[src/rtl/even_down_counter.sv]
// -----------------------------------------------------------------------------
// even_down_counter
//
// Synchronous even down-counter. Steps by 2 from TOP = 2^WIDTH - 2 toward 0,
// with enable, parallel load, a registered terminal-count pulse and an
// optional stop-at-zero mode. Companion of the even up-counter in the counter
// library: same clocking and reset style, opposite count direction.
//
// Parameters:
//   WIDTH    counter width in bits (minimum 2)
//   WRAP     1 = wrap from 0 back to TOP, 0 = stop and hold at 0
//
// Ports:
//   clk       in   1      rising-edge clock
//   reset     in   1      synchronous, active-high reset (q=TOP, tc=0, done=0)
//   en        in   1      count enable, decrements q by 2 per clock
//   load      in   1      parallel-load strobe (priority over en)
//   load_val  in   WIDTH  load value, bit 0 ignored
//   q         out  WIDTH  counter value, q[0] is always 0
//   zero      out  1      combinational, high when q == 0
//   tc        out  1      one-cycle pulse after q reaches 0 by counting
//   done      out  1      sticky stop-at-zero flag (always 0 when WRAP=1)
// -----------------------------------------------------------------------------
module even_down_counter #(
    parameter int unsigned WIDTH = 8,
    parameter bit          WRAP  = 1'b1
) (
    input  logic             clk,
    input  logic             reset,
    input  logic             en,
    input  logic             load,
    input  logic [WIDTH-1:0] load_val,
    output logic [WIDTH-1:0] q,
    output logic             zero,
    output logic             tc,
    output logic             done
);

    // Only the counting bits [WIDTH-1:1] are state; q[0] is a constant 0.
    logic [WIDTH-1:1] r_cnt;
    logic             r_tc;
    logic             r_done;

    logic [WIDTH-1:1] w_borrow;
    logic [WIDTH-1:1] w_next;
    logic             w_at_zero;
    logic             w_next_zero;
    logic             w_unused_lsb;

    // Load value LSB is discarded by design.
    assign w_unused_lsb = load_val[0];

    // Ripple-borrow chain: bit i toggles when every lower counting bit is 0.
    // At q == 0 every bit toggles, which lands exactly on TOP (all ones).
    always_comb begin
        w_borrow    = '0;
        w_borrow[1] = 1'b1;
        for (int unsigned i = 2; i < WIDTH; i++) begin
            w_borrow[i] = w_borrow[i-1] & ~r_cnt[i-1];
        end
    end

    assign w_next      = r_cnt ^ w_borrow;
    assign w_at_zero   = (r_cnt == '0);
    assign w_next_zero = (w_next == '0);

    always_ff @(posedge clk) begin
        if (reset) begin
            r_cnt  <= '1;
            r_tc   <= 1'b0;
            r_done <= 1'b0;
        end else if (load) begin
            r_cnt  <= load_val[WIDTH-1:1];
            r_tc   <= 1'b0;
            r_done <= 1'b0;
        end else if (en) begin
            r_tc <= 1'b0;
            if (w_at_zero) begin
                if (WRAP) begin
                    r_cnt <= w_next;
                end else begin
                    r_done <= 1'b1;
                end
            end else begin
                r_cnt <= w_next;
                r_tc  <= w_next_zero;
            end
        end else begin
            r_tc <= 1'b0;
        end
    end

    assign q    = {r_cnt, 1'b0};
    assign zero = w_at_zero;
    assign tc   = r_tc;
    assign done = r_done;

endmodule

[config.mk]
export PLATFORM = asap7
export DESIGN_NAME = even_down_counter
export DESIGN_NICKNAME = d
export VERILOG_FILES = /design/src/rtl/even_down_counter.sv
export SDC_FILE = /design/constraint.sdc
export NUM_CORES = 1
export LEC_CHECK = 0
export ABC_AREA = 1
export BUFFER_PORTS_ARGS = -buffer_cell BUFx2_ASAP7_75t_R
export CAP_MARGIN = 20
export CORE_MARGIN = 1.5
export CORE_UTILIZATION = 44
export CORNER = BC
export DETAILED_ROUTE_END_ITERATION = 8
export GPL_ROUTABILITY_DRIVEN = 0
export GPL_TIMING_DRIVEN = 0
export PLACE_DENSITY = 0.77
export SLEW_MARGIN = 20
export SYNTH_ARGS = -nofsm -noshare
export SYNTH_HDL_FRONTEND = slang
export SYNTH_SLANG_ARGS = --single-unit
[constraint.sdc]
# times in ps, capacitances in fF
create_clock -name clk -period 170 [get_ports clk]
set_clock_uncertainty 20 [all_clocks]
set_input_delay 0 -clock clk [delete_from_list [all_inputs] [get_ports clk]]
set_output_delay 0 -clock clk [all_outputs]
set_load 5 [all_outputs]
# After elaboration in Yosys (flattened, before gate mapping)
# Cells that the tools add are included.
[op_classes] mux=2 bitwise=13 reduce_logical=4
[ops] operator="zero test 7 bit" n=2
[ops] operator="two-way mux 7 bit" n=2
[ops] operator="inverter 1 bit" n=7
[ops] operator="XOR 7 bit" n=1
[ops] operator="bitwise AND 1 bit" n=5
[ops] operator="OR reduction 4 bit" n=1
[ops] operator="nonzero test 2 bit" n=1
[totals] reg_bits=8 out_inout_bits=11

# Logic depth before layout (Yosys ltp)
# Gate-level depths: netlist of run 1.
[logic_depth] word_depth=9 ltp_mapped=6

# Least setup slack after synthesis of run 1
# Ideal clock, no wire load.
[synth_timing] kind="flip-flop to flip-flop" startpoint="reg r_cnt[1] in the netlist's numbering" endpoint="reg r_tc, in the netlist tc" setup_ps=15.1 t_arrival_ps=133.6 required_time_ps=134.9 path_slack_ps=1.2 stages_incl_launch_ff=7 synth_period_minus_slack_ps=168.8 path_cell_list="DFFHQNx1 -> NAND2x2 -> NOR2x2 -> NAND3x2 -> XOR2x1 -> INVx2 -> NOR2x2"
[synth_via] elab_chain_cells=8 elab_cells_between_ends=10 cone_classes="bitwise: 7; reduce/logical: 3"
[synth_lines] item="from (decl)" line_no="40" text="logic [WIDTH-1:1] r_cnt;"
[synth_lines] item="from (signal assigned)" line_no="73" text="r_cnt <= load_val[WIDTH-1:1];"
[synth_lines] item="from (signal assigned)" line_no="80" text="r_cnt <= w_next;"
[synth_lines] item="from (signal assigned)" line_no="85" text="r_cnt <= w_next;"
[synth_lines] item="inverter 1 bit" line_no="59" text="w_borrow[i] = w_borrow[i-1] & ~r_cnt[i-1];"
[synth_lines] item="bitwise AND 1 bit (5 in series)" line_no="59"
[synth_lines] item="XOR 7 bit" line_no="63" text="assign w_next = r_cnt ^ w_borrow;"
[synth_lines] item="zero test 7 bit" line_no="65" text="assign w_next_zero = (w_next == '0);"
[synth_lines] item="to (signal assigned)" line_no="86" text="r_tc <= w_next_zero;"
[synth_lines] item="to (decl)" line_no="41" text="logic r_tc;"
# Several ways; a longest one is shown, not always the timed one.
# A chain may end at the register's enable or synchronous reset.

# Worst setup path in the final report of run 1
[layout_timing] startpoint="reg r_cnt[3] in the netlist's numbering" endpoint="out zero"
[layout_via] elab_chain_cells=1
[layout_lines] item="zero test 7 bit" line_no="64" text="assign w_at_zero = (r_cnt == '0);"
[layout_lines] item="to (decl)" line_no="34" text="output logic zero,"
# Every way passes these cells.

==> results of run 1 <==
-- cells in the final DEF, fill, tap and decap left out, drive strengths merged, types with 3 or more instances in the layout --
| master | n |
|---|---|
| NAND2 | 5 |
| AO21 | 3 |
| AO221 | 3 |
| XOR2 | 4 |
| INV | 14 |
| BUF | 63 |
| AOI221 | 3 |
| NOR2 | 7 |
| DFFHQN | 8 |
-- through the flow --
stage	hold slack (ps)	std cells	area (um^2)
6_report	1.75	153	13.6
5_1_grt	2.69	153	13.6
4_1_cts	1.42	150	13.3
3_5_place_dp	-2.24	111	10.4
3_3_place_gp	-2.12	111	10.4
2_1_floorplan	-15.8	64	8.24
-- cells by family after synthesis --
kind of cell,Yosys count,synth area share
xor gates and xnor gates,5,0.101
DFF,8,0.285
buffers and inverters,18,0.123
and+or+nand+nor,19,0.283
other,1,0.00534
AOI/OAI and AO/OA,12,0.203
-- routing by layer --
layer / vias up / GRT usage
M2: 415 / 0.0984
M7: - / 0
M5: 0 / 0.0215
M4: 11 / 0.0341
M3: 51 / 0.102
M6: 0 / 0
M1: 314 / -
-- worst paths after layout --
kind	slack (ps)	start	to
worst max-delay path	3	r_cnt[3]	zero
worst min-delay path	2	load_val[4]	r_cnt[4]
worst max register to register	4	r_cnt[3]	tc
worst min register to register	39	r_cnt[7]	tc
-- worst max-delay path, cell delays in order (launching register included) --
cell and delay [ps]:
DFFHQNx1 46, NAND2x2 15, NOR2x2 14, NAND3x2 14, NOR2x1 9, BUFx3 18
-- flip-flops by register name, indices dropped and copies added, names as in the netlist --
name and flops:
tc 1, r_cnt 7
-- what timing repair did --
action | CTS | global route
endpoints found under the setup margin | 2 | 3
endpoints found under the hold margin | 7 | 0
pin swaps | 1 | 2
gates resized for setup | 2 | 2
hold buffers | 31 | 0
setup buffers | 5 | 3
gates cloned | 0 | 0
-- power by group through the flow --
stage | combinational [mW] | clock, mW | sequential [mW]
3_3_place_gp | 0.0571 | 0 | 0.0868
3_5_place_dp | 0.0576 | 0 | 0.0869
4_1_cts | 0.0803 | 0.0485 | 0.0842
2_1_floorplan | 0.0444 | 0 | 0.0862
6_report | 0.0836 | 0.0502 | 0.0842
5_1_grt | 0.0869 | 0.0522 | 0.0845
-- layout make-up --
cell class	count	area (um^2)
Buffer	4	0.365
Fill cell	84	3.65
Inverter	14	0.642
Sequential cell	8	2.36
Timing Repair Buffer	56	4.27
Clock buffer	3	0.219
Tap cell	30	0.875
Tie cell	2	0.0875
Multi-Input combinational cell	36	4.81
==> metrics.txt, run 1 <==
Clock transition at path regs=12 ps; DRT Pass-1 Iters=2; CP endpoint kind=output pin; Initial Util=0.474; M4 WL=approximately 27 um; max layer used=M5; critical path type=register to output pin; dominant cell type by area after synthesis=DFFHQNx1; Root Driver=BUFx2; switching pwr=between 0.07 and 0.08 mW; Final HPWL DP=roughly 130 um; share of cells above drive strength 1=0.642; Cell Area, Synth=8.19 um^2; Main synth FF type=DFFHQNx1; top cells by area, synth=DFFHQNx1 28%, AOI221x1 7.5%, NOR2x2 7.1%; PwrDens=approximately 16000 nW/um^2; P_int=approximately 0.14 mW; FP Rows=15; worst vdd ir=roughly 5400 uV; Hold Vio Cnt, Final=0; share of flip-flops with an asynchronous set or reset=0; Area Overhead vs Synth=66.4%; static leakage=about 8.1 nW; I/O pins=23; Chip Height=roughly 7.3 um; status=finished, final reports clean; Hold WC Path Type=primary input to register; CTS Buf Count=3; Worst Tran Pin Value=about 47 ps; global-route wire length before repair=roughly 340 um; Tmin final=167 ps; YS warnings=1; CTS tree=built; Overall Power=approximately 0.22 mW; max_cap viols=0; Global Route Usage Sum=0.0521; top-count cell post-synth=INVx1; number of global-route vias before repair=roughly 780; Worst-Skew Late Latency=~28 ps; clock share of power=0.230; Flop pwr share=0.386; worst-path fanout max=2; Tcrit/Tclk final=0.980; pre-CTS WS=-6.01 ps; Yosys reg bits=8; Syn Inst Count=63; top cell type's share of synthesized area=0.285; DR WL/cell=roughly 1.4 um; Core Region=~17 um^2; Rel. slew slack=0.854; Die ar.=roughly 54 um^2; Worst Path Required=~150 ps; hold path cells=6; Residual DRC=0; wire length on M2=approximately 71 um; combinational power share=0.384; Fin Setup TNS=0 ps; routed wire length=~210 um; Port Buffers=17; grt ovf=0; FMAX=6000 MHz; via count=between 700 and 800; final net count=137; RSZ-0062 raised after global routing=true; H-Tree Depth=1; ANT cells=0; Die X=7.32 um; final core occ=0.789; mean post-synth cell area=about 0.13 um^2; most frequent cells after synthesis=12 x INVx1, 8 x DFFHQNx1, 4 x NOR2x2; clock tree buffer depth=2; R2R cell count=6; count of final setup violators=0; largest net degree at the start of global routing=8; max-slew violations=0; Worst setup SP type=register; antenna viol nets, final=0; CP arrival=roughly 150 ps; sequential-to-total area share from yosys stat=0.285; vias per cell=between 5 and 6; Sw Share=0.341; M3 wire len=101 um; DRT iter0 DRCs=11; Clock Sinks=8; Cell variety after synth=24; worst setup margin=roughly 3.5 ps
No activity file was read; power rests on OpenSTA's default activity.
==> inputs of run 2 (changes only) <==
--- a/config.mk
+++ b/config.mk
@@ -14,7 +14,7 @@
 export DETAILED_ROUTE_END_ITERATION = 8
 export GPL_ROUTABILITY_DRIVEN = 0
 export GPL_TIMING_DRIVEN = 0
-export PLACE_DENSITY = 0.77
+export PLACE_DENSITY = 0.75
 export SLEW_MARGIN = 20
 export SYNTH_ARGS = -nofsm -noshare
 export SYNTH_HDL_FRONTEND = slang
==> run 2 against run 1 <==
Critical path depth rose by 2; cell count fell by 1.3%; non-clock buffer count decreased by 2; routed wire length shrank 4.7%; setup slack improved by 1.3 ps; sequential cell count unchanged; largest power group unchanged; critical endpoint is now r_cnt[4]; critical path type is now register to register.
==> metrics.txt, run 2 (synthesized netlist as in run 1, its figures left out) <==
ANT cells=0 (unchanged); CTS tree=built; DRT iter0 DRCs=20 (+9); final net count=135 (-1.5%); count of final setup violators=0 (unchanged); Core Region=17.3 um^2 (unchanged); Die X=7.32 um (unchanged); R2R cell count=7 (+1); Tmin final=165 ps (-1.29 ps); switching pwr=0.0735 mW (-1.2%); Biggest register=r_cnt; Residual DRC=0 (unchanged); Hold Path Sink=r_cnt[6]; via count=794 (+0.38%); combinational power share=0.382 (-0.002); clock share of power=0.230 (about the same); Die ar.=53.5 um^2 (unchanged); critical path type=register to register; number of global-route vias before repair=814 (+5.0%); flip-flop count of the largest register after layout=7 (unchanged); Worst Tran Pin Value=46.6 ps (-0.178 ps); Port Buffers=17 (unchanged); routed wire length=201 um (-4.7%); fillers=70 (-17%); share of cells above drive strength 1=0.636 (-0.00591); I/O pins=23 (unchanged); most frequent CP cell=BUFx2; Worst setup SP type=register; Worst-Skew Late Latency=28 ps (about the same); final core occ=0.775 (-0.0143); pre-CTS WS=-4.98 ps (+1.03 ps); DRT Pass-1 Iters=2 (unchanged); grt ovf=0 (unchanged); Area Overhead vs Synth=63.3%; CP endpoint kind=register; Hold WC Path Type=primary input to register; R2R Path Start=r_cnt[2]; H-Tree Depth=1 (unchanged); Worst Path Required=171 ps (+21 ps); Hold Vio Cnt, Final=0 (unchanged); CP arrival=166 ps (+20 ps); FP Rows=15 (unchanged); global-route wire length before repair=349 um (+3.6%); slowest stage delay, CP=47 ps (about the same); CTS Buf Count=3 (unchanged); Worst R2R Setup Slack=5 ps (about the same); status=finished, final reports clean; DR WL/cell=1.33 um (-3.5%); max-slew violations=0 (unchanged); Root Driver=BUFx2; antenna viol nets, final=0 (unchanged); P_int=0.143 mW (-0.53%); Chip Height=7.32 um (unchanged); vias per cell=5.26 (+1.7%); largest net degree at the start of global routing=10 (+2); clock tree buffer depth=2 (unchanged); hold path cells=5 (-1); RR Endpoint=r_cnt[4]; hold_sp=en; Final HPWL DP=122 um (-7.7%); critical-path cell list=NAND2x2, BUFx3, NOR2x1, AO21x1, BUFx2, NAND2x1, BUFx2; Tcrit/Tclk final=0.972 (-0.00761); Initial Util=0.474 (unchanged); Rel. slew slack=0.854 (about the same); max_cap viols=0 (unchanged); Clock transition at path regs=13 ps (about the same); worst-path fanout max=2 (unchanged); FMAX=6050 MHz (+0.78%); static leakage=7.74 nW (-4.5%); worst vdd ir=3600 uV (-34%); Sw Share=0.340 (-0.00156); Flop pwr share=0.388 (+0.002); CP max stage cell=DFFHQNx2; PwrDens=16200 nW/um^2 (+1.1%); leading cell type in the layout, fill and taps excluded=BUFx2; most frequent cells in the layout=54 x BUFx2, 12 x INVx1, 6 x BUFx3, 6 x DFFHQNx1, 4 x NOR2x2; Clock Sinks=8 (unchanged); Global Route Usage Sum=0.0542 (+0.00208); worst setup margin=4.75 ps (+1.29 ps)
run 2: repair_timing:
item,4_1_cts,5_1_grt
setup buffers,4,1
hold buffers,32,0
gates resized for setup,2,1
endpoints found under the hold margin,8,0
pin swaps,1,1
setup endpoints to repair,1,2
cloned,0,0
run 2: per-layer routing:
metal / wire length (um) / share of wire / GRT usage
M2: 62 / 0.31 / 0.0990
M3: 102 / 0.51 / 0.115
M4: 22 / 0.11 / 0.0251
M5: 13 / 0.065 / 0.0248
M6: 0 / 0 / 0
M7: 0 / 0 / 0
run 2: worst max-delay path, delay by kind of cell, from the launching register on:
family | cells | cell delay (ps)
DFF | 1 | 47
buffers and inverters | 3 | 43
and+or+nand+nor | 3 | 31
AOI/OAI and AO/OA | 1 | 17
run 2: final cells by class:
type                       count  area, um^2  area share
multi-input combinational     36        4.81       0.359
timing repair buffer          54        4.02       0.301
sequential                     8        2.36       0.176
tap                           30       0.875      0.0654
inverter                      14       0.642      0.0479
buffer                         4       0.365      0.0272
clock buffer                   3       0.219      0.0163
tie                            2      0.0875     0.00654
run 2: worst max path at each step:
stage,depth (start not counted),end,from
floorplan,6,tc,r_cnt[1]
global placement,6,tc,r_cnt[1]
detailed placement,6,tc,r_cnt[1]
CTS,5,zero,r_cnt[1]
global route,5,zero,r_cnt[2]
finish,7,r_cnt[4],r_cnt[2]
run 2: power by group through the flow:
stage               Sequential, mW  Clock (mW)  Combinational, mW
floorplan                   0.0862           0             0.0444
CTS                         0.0840      0.0485             0.0807
global route                0.0844      0.0511             0.0857
finish                      0.0839      0.0498             0.0826
detailed placement          0.0869           0             0.0574
global placement            0.0868           0             0.0571
run 2: per-stage QoR:
step                      power [mW]  setup TNS (ps)  hold slack [ps]  cell area [um^2]  std cells
after floorplan                0.131               0            -15.8              8.24         64
after global placement         0.144           -4.28            -2.06              10.4        111
after detailed placement       0.144           -4.98            -2.12              10.4        111
after CTS                      0.213               0            0.950              13.3        150
after global routing           0.221         -0.0268             4.64              13.4        151
final                          0.216               0             3.57              13.4        151
==> inputs of run 3 (changes only) <==
--- a/config.mk
+++ b/config.mk
@@ -6,7 +6,7 @@
 export NUM_CORES = 1
 export LEC_CHECK = 0
 export ABC_AREA = 1
-export BUFFER_PORTS_ARGS = -buffer_cell BUFx2_ASAP7_75t_R
+export BUFFER_PORTS_ARGS = -buffer_cell BUFx4_ASAP7_75t_R
 export CAP_MARGIN = 20
 export CORE_MARGIN = 1.5
 export CORE_UTILIZATION = 44
==> run 3 against run 2 <==
Die area stayed put; critical path type is now register to output pin; total power is 2.1% higher; utilization is 2.4 points higher.
==> metrics.txt, run 3 (synthesized netlist as in run 1, its figures left out) <==
status=finished, final reports clean; Port Buffers=17 (unchanged); Final HPWL DP=125 um (+2.5%); worst setup margin=0.713 ps (-4.03 ps); Die ar.=53.5 um^2 (unchanged); Top delay family on crit path=simple AND/OR/NAND/NOR gates; ANT cells=0 (unchanged); share of cells above drive strength 1=0.630 (-0.00611); Worst setup endpoint=zero; worst-path fanout max=2 (unchanged); critical-path cell list=NAND2x2, NOR2x2, NAND3x2, NOR2x1, BUFx6f; grt ovf=0 (unchanged); via count=763 (-3.9%); Hold WC Path Type=primary input to register; Worst R2R Setup Slack=2 ps (-3 ps); count of final setup violators=0 (unchanged); final core occ=0.798 (+0.0236); max-slew violations=0 (unchanged); Worst setup SP type=register; flip-flop count of the largest register after layout=7 (unchanged); CP max stage cell=DFFHQNx2; vias per cell=5.12 (-2.6%); Rel. slew slack=0.853 (-0.000916); clock tree buffer depth=2 (unchanged); Crit. path cell count=5 (-2); most frequent cells in the layout=34 x BUFx2, 16 x BUFx4, 12 x INVx1; FMAX=5910 MHz (-2.4%); Core Region=17.3 um^2 (unchanged); Root Driver=BUFx2; Clock transition at path regs=12 ps (about the same); Residual DRC=0 (unchanged); critical path type=register to output pin; Worst Path Required=150 ps (-21 ps); Die X=7.32 um (unchanged); Area Overhead vs Synth=68.3%; worst vdd ir=4970 uV (+38%); M4 WL=17 um (-23%); Tmin final=169 ps (+4.03 ps); global-route wire length before repair=328 um (-6.0%); FP Rows=15 (unchanged); slowest stage delay, CP=47 ps (about the same); number of global-route vias before repair=784 (-3.7%); Hold Vio Cnt, Final=0 (unchanged); RSZ-0062 raised after global routing=true; M3 wire len=99 um (-2.9%); Global Route Usage Sum=0.0493 (-0.00488); CTS tree=built; CP endpoint kind=output pin; Overall Power=0.221 mW (+2.1%); Biggest register=r_cnt; H-Tree Depth=1 (unchanged); max_cap viols=0 (unchanged); DRT Pass-1 Iters=2 (unchanged); Chip Height=7.32 um (unchanged); R2R Path Start=r_cnt[2]; CTS Buf Count=3 (unchanged); antenna viol nets, final=0 (unchanged); pre-CTS WS=-4.59 ps (+0.383 ps); DRT iter0 DRCs=4 (-80%); static leakage=8.60 nW (+11%); DR WL/cell=1.34 um (+0.84%); Worst-Skew Late Latency=29 ps (about the same); leading cell type in the layout, fill and taps excluded=BUFx2; PwrDens=16000 nW/um^2 (-0.97%); Clock Sinks=8 (unchanged); R2R cell count=7 (unchanged); routed wire length=200 um (-0.50%); Tcrit/Tclk final=0.996 (+0.0237); wire length on M2=69 um (+11%); largest net degree at the start of global routing=9 (-1); Fin Hold WS=0.551 ps (-3.02 ps); CP bufs+invs=1 (-2); I/O pins=23 (unchanged); final net count=133 (-1.5%); Initial Util=0.474 (unchanged); CP arrival=149 ps (-17 ps); Worst Tran Pin Value=46.9 ps (+0.293 ps); RR Endpoint=r_cnt[4]; crit path from=r_cnt[1]
-- run 3: cell types whose count changed in the layout (fill, tap and decap cells not counted) --
| cell | change |
|---|---|
| BUFx2 | -20 |
| BUFx6f | +1 |
| BUFx4 | +16 |
| BUFx3 | +1 |
-- run 3: cell type report --
| class | count | area, um^2 |
|---|---|---|
| Inverter | 14 | 0.642 |
| Multi-Input combinational cell | 36 | 4.81 |
| Sequential cell | 8 | 2.36 |
| Tap cell | 30 | 0.875 |
| Timing Repair Buffer | 52 | 4.43 |
| Clock buffer | 3 | 0.219 |
| Tie cell | 2 | 0.0875 |
| Buffer | 4 | 0.365 |
| Fill cell | 81 | 3.48 |
-- run 3: routing by layer --
| layer | up-vias | part of all wire | track usage |
|---|---|---|---|
| M1 | 307 | - | - |
| M2 | 394 | 0.35 | 0.0906 |
| M3 | 46 | 0.50 | 0.0982 |
| M4 | 16 | 0.085 | 0.0300 |
| M5 | 0 | 0.060 | 0.0231 |
| M6 | 0 | 0 | 0 |
| M7 | - | 0 | 0 |
-- run 3: how the worst min path moves through the flow --
stage | from | end | slack [ps] | depth (start not counted)
detailed placement | load | r_cnt[7] | 2 | 3
floorplan | load_val[4] | r_cnt[4] | -16 | 2
global placement | load | r_cnt[7] | 2 | 3
CTS | en | r_cnt[4] | 1 | 5
finish | load_val[1] | r_cnt[1] | 0.6 | 4
global route | load_val[1] | r_cnt[1] | 1 | 4
-- run 3: what timing repair did --
action,in CTS,in global routing
resized for setup,2,2
hold buffers,28,1
setup buffers,5,2
pin swaps,2,3
endpoints found under the setup margin,1,4
hold endpoints to repair,8,1
-- run 3: worst reg2reg max path: stages, from the launching register on --
cell and delay, ps:
DFFHQNx2 46, NAND2x2 12, NOR2x2 12, BUFx3 17, AOI221x1 12, BUFx2 19
NAND2x1 8, BUFx2 14
-- run 3: report_power, final --
part	leakage [nW]	internal (mW)	total (mW)	switching [mW]
combinational	7.28	0.0469	0.0869	0.0400
sequential	1.19	0.0771	0.0842	0.00716
clock	0.130	0.0237	0.0496	0.0259
-- run 3: per-stage QoR --
step | setup TNS, ps | instance area (um^2) | std cells
final | 0 | 13.8 | 149
after global routing | -4.34 | 13.8 | 149
after CTS | 0 | 13.6 | 147
after detailed placement | -4.59 | 10.8 | 111
after global placement | -4.29 | 10.8 | 111
after floorplan | 0 | 8.24 | 64
